[config.mk]
export PLATFORM = asap7
export DESIGN_NAME = pixel_frame_sequencer
export DESIGN_NICKNAME = d
export VERILOG_FILES = /design/src/rtl/pixel_frame_sequencer.sv
export SDC_FILE = /design/constraint.sdc
export NUM_CORES = 1
export LEC_CHECK = 0
export BUFFER_PORTS_ARGS = -buffer_cell BUFx2_ASAP7_75t_R
export CAP_MARGIN = 20
export CORE_ASPECT_RATIO = 0.6
export CORE_MARGIN = 2
export CORE_UTILIZATION = 61
export CORNER = WC
export CTS_CLUSTER_SIZE = 12
export DETAILED_ROUTE_END_ITERATION = 8
export HOLD_SLACK_MARGIN = 15.0
export PLACE_DENSITY = 0.87
export SYNTH_ARGS = -nofsm -noshare
export SYNTH_HDL_FRONTEND = slang
export SYNTH_SLANG_ARGS = --single-unit
[constraint.sdc]
# times in ps, capacitances in fF
create_clock -name clk -period 790 [get_ports clk]
set_input_delay 39.5 -clock clk [delete_from_list [all_inputs] [get_ports clk]]
set_output_delay 39.5 -clock clk [all_outputs]
set_load 2 [all_outputs]
[src/rtl/pixel_frame_sequencer.sv]
// pixel_frame_sequencer
//   Walks one image frame through an external pixel_operator. An accepted
//   start latches the operator configuration, then the block issues one read
//   per cycle to the input image RAM. It forwards each returned byte to the
//   operator and writes each operator result to the output image RAM at the
//   address it was read from.
//
// Ports
//   clk, rst_n           clock (rising edge), asynchronous active-low reset
//   start, abort         one-cycle command pulses
//   pause                level, holds read issue while high in RUN
//   cfg_select/threshold/value   operator configuration, sampled at start
//   rd_en, rd_addr, rd_data      input RAM read port
//   op_inbyte, op_select, op_threshold, op_value, op_outbyte
//                        connection to pixel_operator
//   wr_en, wr_addr, wr_data      output RAM write port
//   busy, done, pixel_count      frame status
module pixel_frame_sequencer #(
  parameter int NUM_PIXELS = 98304,
  parameter int ADDR_W     = 17,
  parameter int RD_LATENCY = 1,
  parameter int OP_LATENCY = 1
) (
  input  logic              clk,
  input  logic              rst_n,
  input  logic              start,
  input  logic              abort,
  input  logic              pause,
  input  logic [1:0]        cfg_select,
  input  logic [7:0]        cfg_threshold,
  input  logic [7:0]        cfg_value,
  output logic              rd_en,
  output logic [ADDR_W-1:0] rd_addr,
  input  logic [7:0]        rd_data,
  output logic [7:0]        op_inbyte,
  output logic [1:0]        op_select,
  output logic [7:0]        op_threshold,
  output logic [7:0]        op_value,
  input  logic [7:0]        op_outbyte,
  output logic              wr_en,
  output logic [ADDR_W-1:0] wr_addr,
  output logic [7:0]        wr_data,
  output logic              busy,
  output logic              done,
  output logic [ADDR_W:0]   pixel_count
);

  // Total cycles between a read strobe and its operator result appearing.
  localparam int L = RD_LATENCY + OP_LATENCY;
  localparam logic [ADDR_W:0] LAST_ADDR = (ADDR_W+1)'(NUM_PIXELS - 1);
  localparam logic [ADDR_W:0] CNT_ONE   = (ADDR_W+1)'(1);

  typedef enum logic [1:0] {IDLE, RUN, DRAIN, DONE} state_t;

  state_t            state;
  logic [ADDR_W:0]   addr_cnt;
  logic [L-1:0]      pipe_v;
  logic [ADDR_W-1:0] pipe_a [L];
  logic              abort_hit;

  // abort only means something while a frame is actually in flight
  assign abort_hit = abort && ((state == RUN) || (state == DRAIN));

  assign op_inbyte = rd_data;

  // Frame FSM plus the valid/address tracking pipeline. The pipeline follows
  // each read strobe through the RAM and operator latencies so the write can
  // be issued with the original address when the operator result arrives.
  // The FSM section comes last so an accepted start overrides pixel_count.
  always_ff @(posedge clk or negedge rst_n) begin
    if (!rst_n) begin
      state        <= IDLE;
      addr_cnt     <= '0;
      rd_en        <= 1'b0;
      rd_addr      <= '0;
      wr_en        <= 1'b0;
      wr_addr      <= '0;
      wr_data      <= '0;
      busy         <= 1'b0;
      done         <= 1'b0;
      pixel_count  <= '0;
      op_select    <= '0;
      op_threshold <= '0;
      op_value     <= '0;
      pipe_v       <= '0;
      for (int i = 0; i < L; i++) pipe_a[i] <= '0;
    end else begin
      pipe_a[0] <= rd_addr;
      for (int i = 1; i < L; i++) pipe_a[i] <= pipe_a[i-1];

      if (abort_hit) begin
        pipe_v <= '0;
        wr_en  <= 1'b0;
      end else begin
        pipe_v[0] <= rd_en;
        for (int i = 1; i < L; i++) pipe_v[i] <= pipe_v[i-1];
        wr_en <= pipe_v[L-1];
        if (pipe_v[L-1]) begin
          wr_addr     <= pipe_a[L-1];
          wr_data     <= op_outbyte;
          pixel_count <= pixel_count + CNT_ONE;
        end
      end

      case (state)
        IDLE: begin
          rd_en <= 1'b0;
          done  <= 1'b0;
          if (start && !abort) begin
            op_select    <= cfg_select;
            op_threshold <= cfg_threshold;
            op_value     <= cfg_value;
            addr_cnt     <= '0;
            pixel_count  <= '0;
            busy         <= 1'b1;
            state        <= RUN;
          end
        end

        RUN: begin
          if (abort) begin
            rd_en <= 1'b0;
            busy  <= 1'b0;
            state <= IDLE;
          end else if (!pause) begin
            rd_en    <= 1'b1;
            rd_addr  <= addr_cnt[ADDR_W-1:0];
            addr_cnt <= addr_cnt + CNT_ONE;
            if (addr_cnt == LAST_ADDR) state <= DRAIN;
          end else begin
            rd_en <= 1'b0;
          end
        end

        DRAIN: begin
          rd_en <= 1'b0;
          if (abort) begin
            busy  <= 1'b0;
            state <= IDLE;
          end else if (!rd_en && (pipe_v == '0)) begin
            // the final write was registered on the previous edge
            done  <= 1'b1;
            busy  <= 1'b0;
            state <= DONE;
          end
        end

        DONE: begin
          rd_en <= 1'b0;
          done  <= 1'b0;
          state <= IDLE;
        end

        default: state <= IDLE;
      endcase
    end
  end

endmodule
==> summary.txt, run 1 <==
Nets: 915
Cell Rows: 34
MaxCap Viol Count: 0
Drt via density: 6.72
Fin. Hold Viols: 0
Synth top area cells: DFFASRHQNx1, INVx1, OA21x2, AO21x1, NAND2x1
Hpwl dp: 1290 µm
Internal: 0.418 mW
F_max: 1640 MHz
Final Skew: 8.95 ps
Slowest-stage cell, CP: DFFASRHQNx1
CP startpoint kind: flop
Outcome: finished clean
Combinational power share: 0.325
Number of global-route vias before repair: 5756
Final setup fails: 0
Clock share of power: 0.252
Post-route ant nets: 0
WL final: 1900 µm
HP Class: input port to async pin
DR DRC count: 0
Share of the synthesized area in the top cell type: 0.579
CP arrival: 700 ps
Slew margin rel.: 0.171
Power Total: 0.618 mW
Commonest cells post-synth: DFFASRHQNx1, INVx1, OA21x2
Critical path required time: 882 ps
Post-synth top area cell: DFFASRHQNx1
CTS H-tree depth: 4
Share of cells above drive strength 1: 0.363
Asr flop ratio synth: 1.00
Netlist Area Pre-Place: 90.4 µm²
Number of synthesized register bits: 138
Chip width: 19.7 µm
CTS clk-pin slew, worst paths: 24 ps
Overall routing resource usage: 0.0869
Main synth FF type: DFFASRHQNx1
DRT Pass-1 Iters: 3
Num Clock Sinks: 138
Netlist cell types: 38
Sequential Power Share: 0.423
Final Critical Period: 609 ps
Maximum clock path buffer count: 2
Die area: 265 µm²
N_diodes: 0
TritonCTS Buffers: 17
Sequential share of the synthesized area: 0.579
Crit path kind: flop to flop
RSZ-0062 raised after global routing: no
NetSw: 0.199 mW
WL/cell: 1.98 µm
Iter 0 DRT Violations: 211
Net Sw Frac: 0.323
Via count: 6426
CP Capture Type: flop
Crit-path max FO: 28
Least-Margin Pin Slew: 265 ps
I/O pin count: 129
First-pass GRT wire length: 2990 µm
Core area: 144 µm²
Starting Density: 0.629
Final period utilization: 0.770
Core Util, Final: 0.786
Final Max Slew Viols: 0
Total gr overflow: 0
VDD IR max: 2650 µV
Largest net degree at the start of global routing: 97
Ys Warns: 1
Layout fillers: 622
Most common cell in the netlist: DFFASRHQNx1
Post-Route Setup TNS: 0 ps
Cell Chain, Critical Path: XOR2x2, AO21x2, INVx2, BUFx5, XNOR2x2, AND2x2
Port buffer count: 112
Gp weighted congestion: 0.596
Root Buffer: BUFx4
Synthesis-to-layout area growth: 25.0%
Pwr dens: 5470 nW/µm²
Mean Syn Cell Area: 0.154 µm²
TritonCTS clock tree: done
Die Ht: 13.4 µm
Pleak: 1080 nW
Setup Buffers After CTS: 0
Largest stage delay, worst path: 148 ps
Skew-Pair Late Insertion Delay: 125 ps
Cells after synthesis: 586
per-stage QoR:
| step | setup slack (ps) | hold slack (ps) | instances | instance area [µm²] |
|---|---|---|---|---|
| 2_1_floorplan | 363 | 11.3 | 723 | 96.4 |
| 3_3_place_gp | 208 | 67.4 | 863 | 103 |
| 3_5_place_dp | 197 | 67.6 | 863 | 103 |
| 4_1_cts | 189 | 21.9 | 956 | 113 |
| 5_1_grt | 167 | 17.3 | 956 | 113 |
| 6_report | 181 | 18.6 | 956 | 113 |
layout by cell type (no fill, tap or decap), drive strengths merged, types with 6 or more instances in the layout:
cell type  count
AND2          30
AND3          16
AO21          40
AOI21          6
BUF          201
DFFASRHQN    138
INV          125
NAND2         38
NOR2           9
OA21          42
OA211          7
OAI21         12
OR2           12
OR3           18
OR4           19
OR5            7
TIEHI        138
what timing repair did:
item	CTS	global route
hold buffers	62	0
endpoints found under the hold margin	129	0
setup endpoints to repair	0	0
sequential cells by signal (all words and copies together) (netlist names), 2 cells and up:
signal	cells
addr_cnt	18
pipe_a	34
pipe_v	2
wr_data	8
op_select	2
op_threshold	8
pixel_count	18
state	2
rd_addr	17
op_value	8
wr_addr	17
area by class of cell:
cell class	instances	area [µm²]	area share
clock buffers	23	4.27	0.0378
clock inverters	8	0.729	0.00645
inverters	117	5.16	0.0457
multi-input cells	286	29.3	0.259
flip-flops and latches	138	52.3	0.463
well taps	68	1.98	0.0175
tie cells	138	6.04	0.0534
repair buffers	178	13.2	0.117
power by group through the flow:
| stage | Sequential, mW | Combinational (mW) | Clock [mW] |
|---|---|---|---|
| 6_report | 0.262 | 0.201 | 0.156 |
| 5_1_grt | 0.264 | 0.212 | 0.162 |
| 4_1_cts | 0.262 | 0.201 | 0.156 |
| 3_5_place_dp | 0.265 | 0.196 | 0 |
| 3_3_place_gp | 0.264 | 0.192 | 0 |
| 2_1_floorplan | 0.258 | 0.141 | 0 |
kinds of logic (layout without fill, tap and decap cells):
group           count (synthesis)  after routing  share of synthesized area
simple gates                  161            161                      0.168
buf+inv                       161            326                     0.0966
flops                         138            138                      0.579
compound gates                121            121                      0.149
xor+xnor                        4              4                    0.00710
other cells                     1            138                   0.000484
per-layer routing:
layer / GRT usage / share of wire / wire length [µm]
M2: 0.197 / 0.33 / 617
M3: 0.173 / 0.49 / 933
M4: 0.0300 / 0.14 / 257
M5: 0.0264 / 0.044 / 83
M6: 0.00137 / 0.0021 / 4
M7: 0 / 0 / 0
critical path, delay by kind of cell (launching register included):
| kind | cells | cell delay [ps] |
|---|---|---|
| AO/OA/AOI/OAI | 1 | 81 |
| AND/OR/NAND/NOR | 1 | 28 |
| XOR/XNOR | 2 | 147 |
| flip-flops | 1 | 148 |
| buffers and inverters | 2 | 163 |
path summary, 6_finish.rpt:
kind / slack (ps) / end / startpoint / cells past startpoint
min in group clk: 22 / op_select[1] / cfg_select[1] / 5
hold reg to reg: 60 / pipe_a[15] / pipe_a[32] / 1
hold / removal: 19 / pixel_count[13] / rst_n / 5
setup reg to reg: 181 / pixel_count[0] / state[0] / 6
setup / recovery: 181 / pixel_count[0] / state[0] / 6
max in group asynchronous: 664 / addr_cnt[1] / rst_n / 5
Power figures use the tool's default switching activity.
==> inputs of run 2 (changes only) <==
--- a/config.mk
+++ b/config.mk
@@ -5,16 +5,17 @@
 export SDC_FILE = /design/constraint.sdc
 export NUM_CORES = 1
 export LEC_CHECK = 0
+export ABC_AREA = 1
 export BUFFER_PORTS_ARGS = -buffer_cell BUFx2_ASAP7_75t_R
 export CAP_MARGIN = 20
 export CORE_ASPECT_RATIO = 0.6
 export CORE_MARGIN = 2
-export CORE_UTILIZATION = 61
+export CORE_UTILIZATION = 56
 export CORNER = WC
 export CTS_CLUSTER_SIZE = 12
 export DETAILED_ROUTE_END_ITERATION = 8
 export HOLD_SLACK_MARGIN = 15.0
-export PLACE_DENSITY = 0.87
+export PLACE_DENSITY = 0.81
 export SYNTH_ARGS = -nofsm -noshare
 export SYNTH_HDL_FRONTEND = slang
 export SYNTH_SLANG_ARGS = --single-unit
==> constraint.sdc (replaced) <==
# times in ps, capacitances in fF
create_clock -name clk -period 560 [get_ports clk]
set_input_delay 28 -clock clk [delete_from_list [all_inputs] [get_ports clk]]
set_output_delay 28 -clock clk [all_outputs]
set_load 2 [all_outputs]
==> summary.txt, run 2 <==
Outcome: finished clean
Sequential share of the synthesized area: 0.576
Via count: 6497
Post-route ant nets: 0
Netlist cell types: 30
WL final: 1850 µm
Maximum clock path buffer count: 2
Synthesis-to-layout area growth: 32.5%
Die Ht: 13.9 µm
Synth top area cells: DFFASRHQNx1, NOR2x1, AO21x1, INVx1, NAND2x1
Crit-path max FO: 24
Die area: 283 µm²
Crit path kind: flop to flop
Slew margin rel.: 0.202
Cell Rows: 35
Commonest non-fill, non-tap cell in the layout: BUFx2
Fin. Hold Viols: 0
Asr flop ratio synth: 1.00
Num Clock Sinks: 138
Largest net degree at the start of global routing: 99
RSZ-0062 raised after global routing: no
Post-Route Setup TNS: 0 ps
Overall routing resource usage: 0.0786
CP Capture Type: flop
Pwr dens: 7140 nW/µm²
Power Total: 0.859 mW
CTS H-tree depth: 4
Final worst slack: 68.8 ps
Chip width: 20.4 µm
Final Critical Period: 491 ps
MaxCap Viol Count: 0
M4 wire length: 244 µm
I/O pin count: 129
Commonest non-fill, non-tap cells in the layout: BUFx2, DFFASRHQNx1, TIEHIx1
Worst slack, placed: 74.6 ps
Max reg flops: 34
DR DRC count: 0
Main synth FF type: DFFASRHQNx1
VDD IR max: 4160 µV
Gp weighted congestion: 0.605
Final Skew: 9.84 ps
Final period utilization: 0.877
Post-synth top area cell: DFFASRHQNx1
Commonest cells post-synth: DFFASRHQNx1, INVx1, NOR2x1
N_diodes: 0
Total gr overflow: 0
Share of the synthesized area in the top cell type: 0.576
Core Util, Final: 0.778
TritonCTS Buffers: 17
Netlist Area Pre-Place: 90.8 µm²
F_max: 2040 MHz
CTS clk-pin slew, worst paths: 25 ps
Mean Syn Cell Area: 0.150 µm²
DRT Pass-1 Iters: 4
Drt via density: 6.18
Final Max Slew Viols: 0
Biggest register: pipe_a
WL M3: 883 µm
First-pass GRT wire length: 2940 µm
Hold buffers post-CTS: 115
CP startpoint kind: flop
WL/cell: 1.75 µm
Skew-Pair Late Insertion Delay: 124 ps
Pleak: 1150 nW
HP Class: input port to async pin
Critical path required time: 648 ps
CP arrival: 579 ps
Final setup fails: 0
Hpwl dp: 1230 µm
Wire length on M2: 664 µm
TritonCTS clock tree: done
Cells after synthesis: 605
Starting Density: 0.587
Top flop regs: pipe_a x34, addr_cnt x18, pixel_count x18
Least-Margin Pin Slew: 255 ps
Share of cells above drive strength 1: 0.310
Number of global-route vias before repair: 5857
Setup Buffers After CTS: 0
Nets: 1008
Iter 0 DRT Violations: 223
Core area: 155 µm²
Number of synthesized register bits: 138
Ys Warns: 1
Most common cell in the netlist: DFFASRHQNx1
Root Buffer: BUFx4
Port buffer count: 112
==> run 2: changes by cell type in the layout (fill, tap and decap cells not counted), moves of 8 or more <==
cell,change
OR4x1,-14
AO21x1,+29
OR3x1,-14
AOI21x1,+12
OA21x2,-35
INVx1,+10
AND2x2,-19
OR2x2,-8
NOR2x1,+84
OAI21x1,+11
BUFx2,+50
==> run 2: logic make-up after synthesis <==
logic type | count (synthesis) | synth area share
other | 1 | 0.000482
and+or+nand+nor | 195 | 0.208
AOI/OAI and AO/OA | 118 | 0.129
buffers and inverters | 152 | 0.0845
DFF | 138 | 0.576
xor gates and xnor gates | 1 | 0.00177
==> run 2: power breakdown <==
| part | switching, mW | internal [mW] | total, mW | leakage [nW] |
|---|---|---|---|---|
| logic | 0.165 | 0.142 | 0.308 | 770 |
| clock network | 0.106 | 0.117 | 0.223 | 100 |
| registers | 0.0422 | 0.285 | 0.328 | 278 |
| total | 0.313 | 0.545 | 0.859 | 1150 |
==> run 2: worst paths after layout <==
path                            startpoint              end  slack, ps  cells after the start
worst min register to register  pipe_a[25]        pipe_a[8]         58                      1
worst min-delay path                 rst_n       wr_addr[1]          7                      5
worst max register to register    state[1]  pixel_count[17]         69                      7
max in group asynchronous            rst_n         state[0]        449                      5
min in group clk                     start         state[1]         21                      6
worst max-delay path              state[1]  pixel_count[17]         69                      7
==> run 2: layout make-up <==
| type | instances | area [µm²] |
|---|---|---|
| Clock buffer | 18 | 3.54 |
| Clock inverter | 14 | 2.64 |
| Fill cell | 707 | 34.3 |
| Inverter | 127 | 5.64 |
| Multi-Input combinational cell | 314 | 30.8 |
| Sequential cell | 138 | 52.3 |
| Tap cell | 70 | 2.04 |
| Tie cell | 138 | 6.04 |
| Timing Repair Buffer | 233 | 17.4 |
==> run 2: critical path: stages (launching register included) <==
cell	delay, ps
DFFASRHQNx1	125
XOR2x2	77
AOI21x1	37
BUFx3	72
NAND3x2	54
NOR2x1	34
AND2x2	37
NOR2x1	16
==> run 2: metrics by stage <==
step	cell area, µm²	instances	hold slack, ps
final	120	1052	6.61
after global routing	120	1052	21.0
after CTS	120	1052	15.7
after detailed placement	106	905	56.0
after global placement	106	905	56.0
after floorplan	96.8	742	-0.248
==> run 2: layer usage <==
layer / vias to the layer above / part of all wire / track usage
M7: - / 0 / 0
M6: 0 / 0 / 0
M5: 2 / 0.028 / 0.0188
M4: 90 / 0.13 / 0.0370
M3: 466 / 0.48 / 0.152
M2: 3515 / 0.36 / 0.180
M1: 2424 / - / -
==> inputs of run 3 (changes only) <==
--- a/config.mk
+++ b/config.mk
@@ -10,12 +10,11 @@
 export CAP_MARGIN = 20
 export CORE_ASPECT_RATIO = 0.6
 export CORE_MARGIN = 2
-export CORE_UTILIZATION = 56
+export CORE_UTILIZATION = 30
 export CORNER = WC
 export CTS_CLUSTER_SIZE = 12
 export DETAILED_ROUTE_END_ITERATION = 8
 export HOLD_SLACK_MARGIN = 15.0
-export PLACE_DENSITY = 0.81
 export SYNTH_ARGS = -nofsm -noshare
 export SYNTH_HDL_FRONTEND = slang
 export SYNTH_SLANG_ARGS = --single-unit
==> summary.txt, run 3 (synthesis results as in run 2) <==
FF-to-FF End: pixel_count[2]
First-pass GRT wire length: 2930 µm
Hpwl dp: 1320 µm
Die Ht: 17.5 µm
Layout fillers: 1448
Final Max Slew Viols: 0
CTS clk-pin slew, worst paths: 20 ps
Gp weighted congestion: 0.545
Share of cells above drive strength 1: 0.290
F_max: 2000 MHz
FF-to-FF Start: state[1]
Final setup fails: 0
Maximum clock path buffer count: 2
Commonest non-fill, non-tap cell in the layout: BUFx2
WL/cell: 1.78 µm
CP arrival: 580 ps
I/O pin count: 129
Max reg flops: 34
Fin area: 122 µm²
MaxCap Viol Count: 0
Final period utilization: 0.894
Post-Route Setup TNS: 0 ps
Crit path kind: flop to flop
Largest net degree at the start of global routing: 82
Drt via density: 5.82
Reg2reg setup slack: 59 ps
CP Capture Type: flop
Iter 0 DRT Violations: 145
Pwr dens: 7670 nW/µm²
Overall routing resource usage: 0.0502
Skew-Pair Late Insertion Delay: 119 ps
Fin. Hold Viols: 0
Largest stage delay, worst path: 123 ps
Worst slack, placed: 64.8 ps
Final Skew: 15.1 ps
Crit-path max FO: 22
TritonCTS clock tree: done
Pleak: 1170 nW
Least-Margin Pin Slew: 230 ps
Via count: 6129
Core area: 296 µm²
Number of buffers and inverters on the critical path: 2
Slowest-stage cell, CP: DFFASRHQNx1
Root Buffer: BUFx8
Commonest non-fill, non-tap cells in the layout: BUFx2, DFFASRHQNx1, TIEHIx1
Die area: 462 µm²
CTS H-tree depth: 4
Chip width: 26.5 µm
Synthesis-to-layout area growth: 33.9%
Num Clock Sinks: 138
DR DRC count: 0
Top flop regs: pipe_a x34, addr_cnt x18, pixel_count x18
Final Critical Period: 501 ps
Port buffer count: 112
Post-route ant nets: 0
Final worst slack: 59.5 ps
Power Total: 0.932 mW
Starting Density: 0.307
R2r worst-path depth: 7
Placed Area: 107 µm²
WL final: 1870 µm
HP Class: input port to async pin
Core Util, Final: 0.411
CP startpoint kind: flop
N_diodes: 0
Cell Chain, Critical Path: XOR2x2, AOI21x1, BUFx3, AND2x2, INVx1, AO21x1, NOR2x1
RSZ-0062 raised after global routing: no
Top cell family by delay on the critical path: flip-flops
Critical path required time: 639 ps
Cell Rows: 49
TritonCTS Buffers: 17
Hold buffers post-CTS: 87
Setup Buffers After CTS: 0
VDD IR max: 2370 µV
Number of global-route vias before repair: 5394
Outcome: finished clean
Biggest register: pipe_a
Total gr overflow: 0
Nets: 981
Slew margin rel.: 0.282
DRT Pass-1 Iters: 4
[run 3: cell count changes in the layout (fill, tap and decap cells not counted), sizes merged]
cell     before  now
BUF         251  223
INV         136  135
CKINVDC       5    7
[run 3: power breakdown]
part | leakage [nW] | internal (mW) | switching, mW
Clock | 148 | 0.177 | 0.124
Combinational | 747 | 0.140 | 0.163
Sequential | 278 | 0.286 | 0.0411
Total | 1170 | 0.602 | 0.328
[run 3: worst reg2reg max path, delay by kind of cell (launching register included)]
family / cells / stage delay (ps)
xor+xnor: 1 / 71
compound gates: 2 / 103
flops: 1 / 123
simple gates: 2 / 68
buf+inv: 2 / 103
[run 3: cell type report]
| type | count | area [µm²] | area share |
|---|---|---|---|
| flip-flops and latches | 138 | 52.3 | 0.430 |
| multi-input cells | 314 | 30.8 | 0.253 |
| repair buffers | 206 | 15.4 | 0.127 |
| tie cells | 138 | 6.04 | 0.0497 |
| inverters | 127 | 5.64 | 0.0464 |
| clock buffers | 17 | 5.31 | 0.0437 |
| clock inverters | 15 | 3.19 | 0.0263 |
| well taps | 98 | 2.86 | 0.0235 |
[run 3: worst max path at each step]
stage / from / to / cells past startpoint
6_report: state[1] / pixel_count[2] / 7
5_1_grt: state[1] / pixel_count[2] / 7
4_1_cts: state[1] / pixel_count[2] / 7
3_5_place_dp: state[1] / pixel_count[2] / 7
3_3_place_gp: state[1] / pixel_count[2] / 7
2_1_floorplan: state[1] / addr_cnt[2] / 7
[run 3: per-stage QoR]
stage	hold WS, ps	cells
floorplan	-0.248	742
global placement	56.0	934
detailed placement	56.0	934
CTS	17.5	1053
global route	17.2	1053
finish	16.9	1053
[run 3: layer usage]
| metal | wire [µm] | GRT usage |
|---|---|---|
| M3 | 818 | 0.0868 |
| M6 | 2 | 0.000657 |
| M7 | 0 | 0 |
| M2 | 807 | 0.118 |
| M5 | 46 | 0.0123 |
| M4 | 196 | 0.0308 |
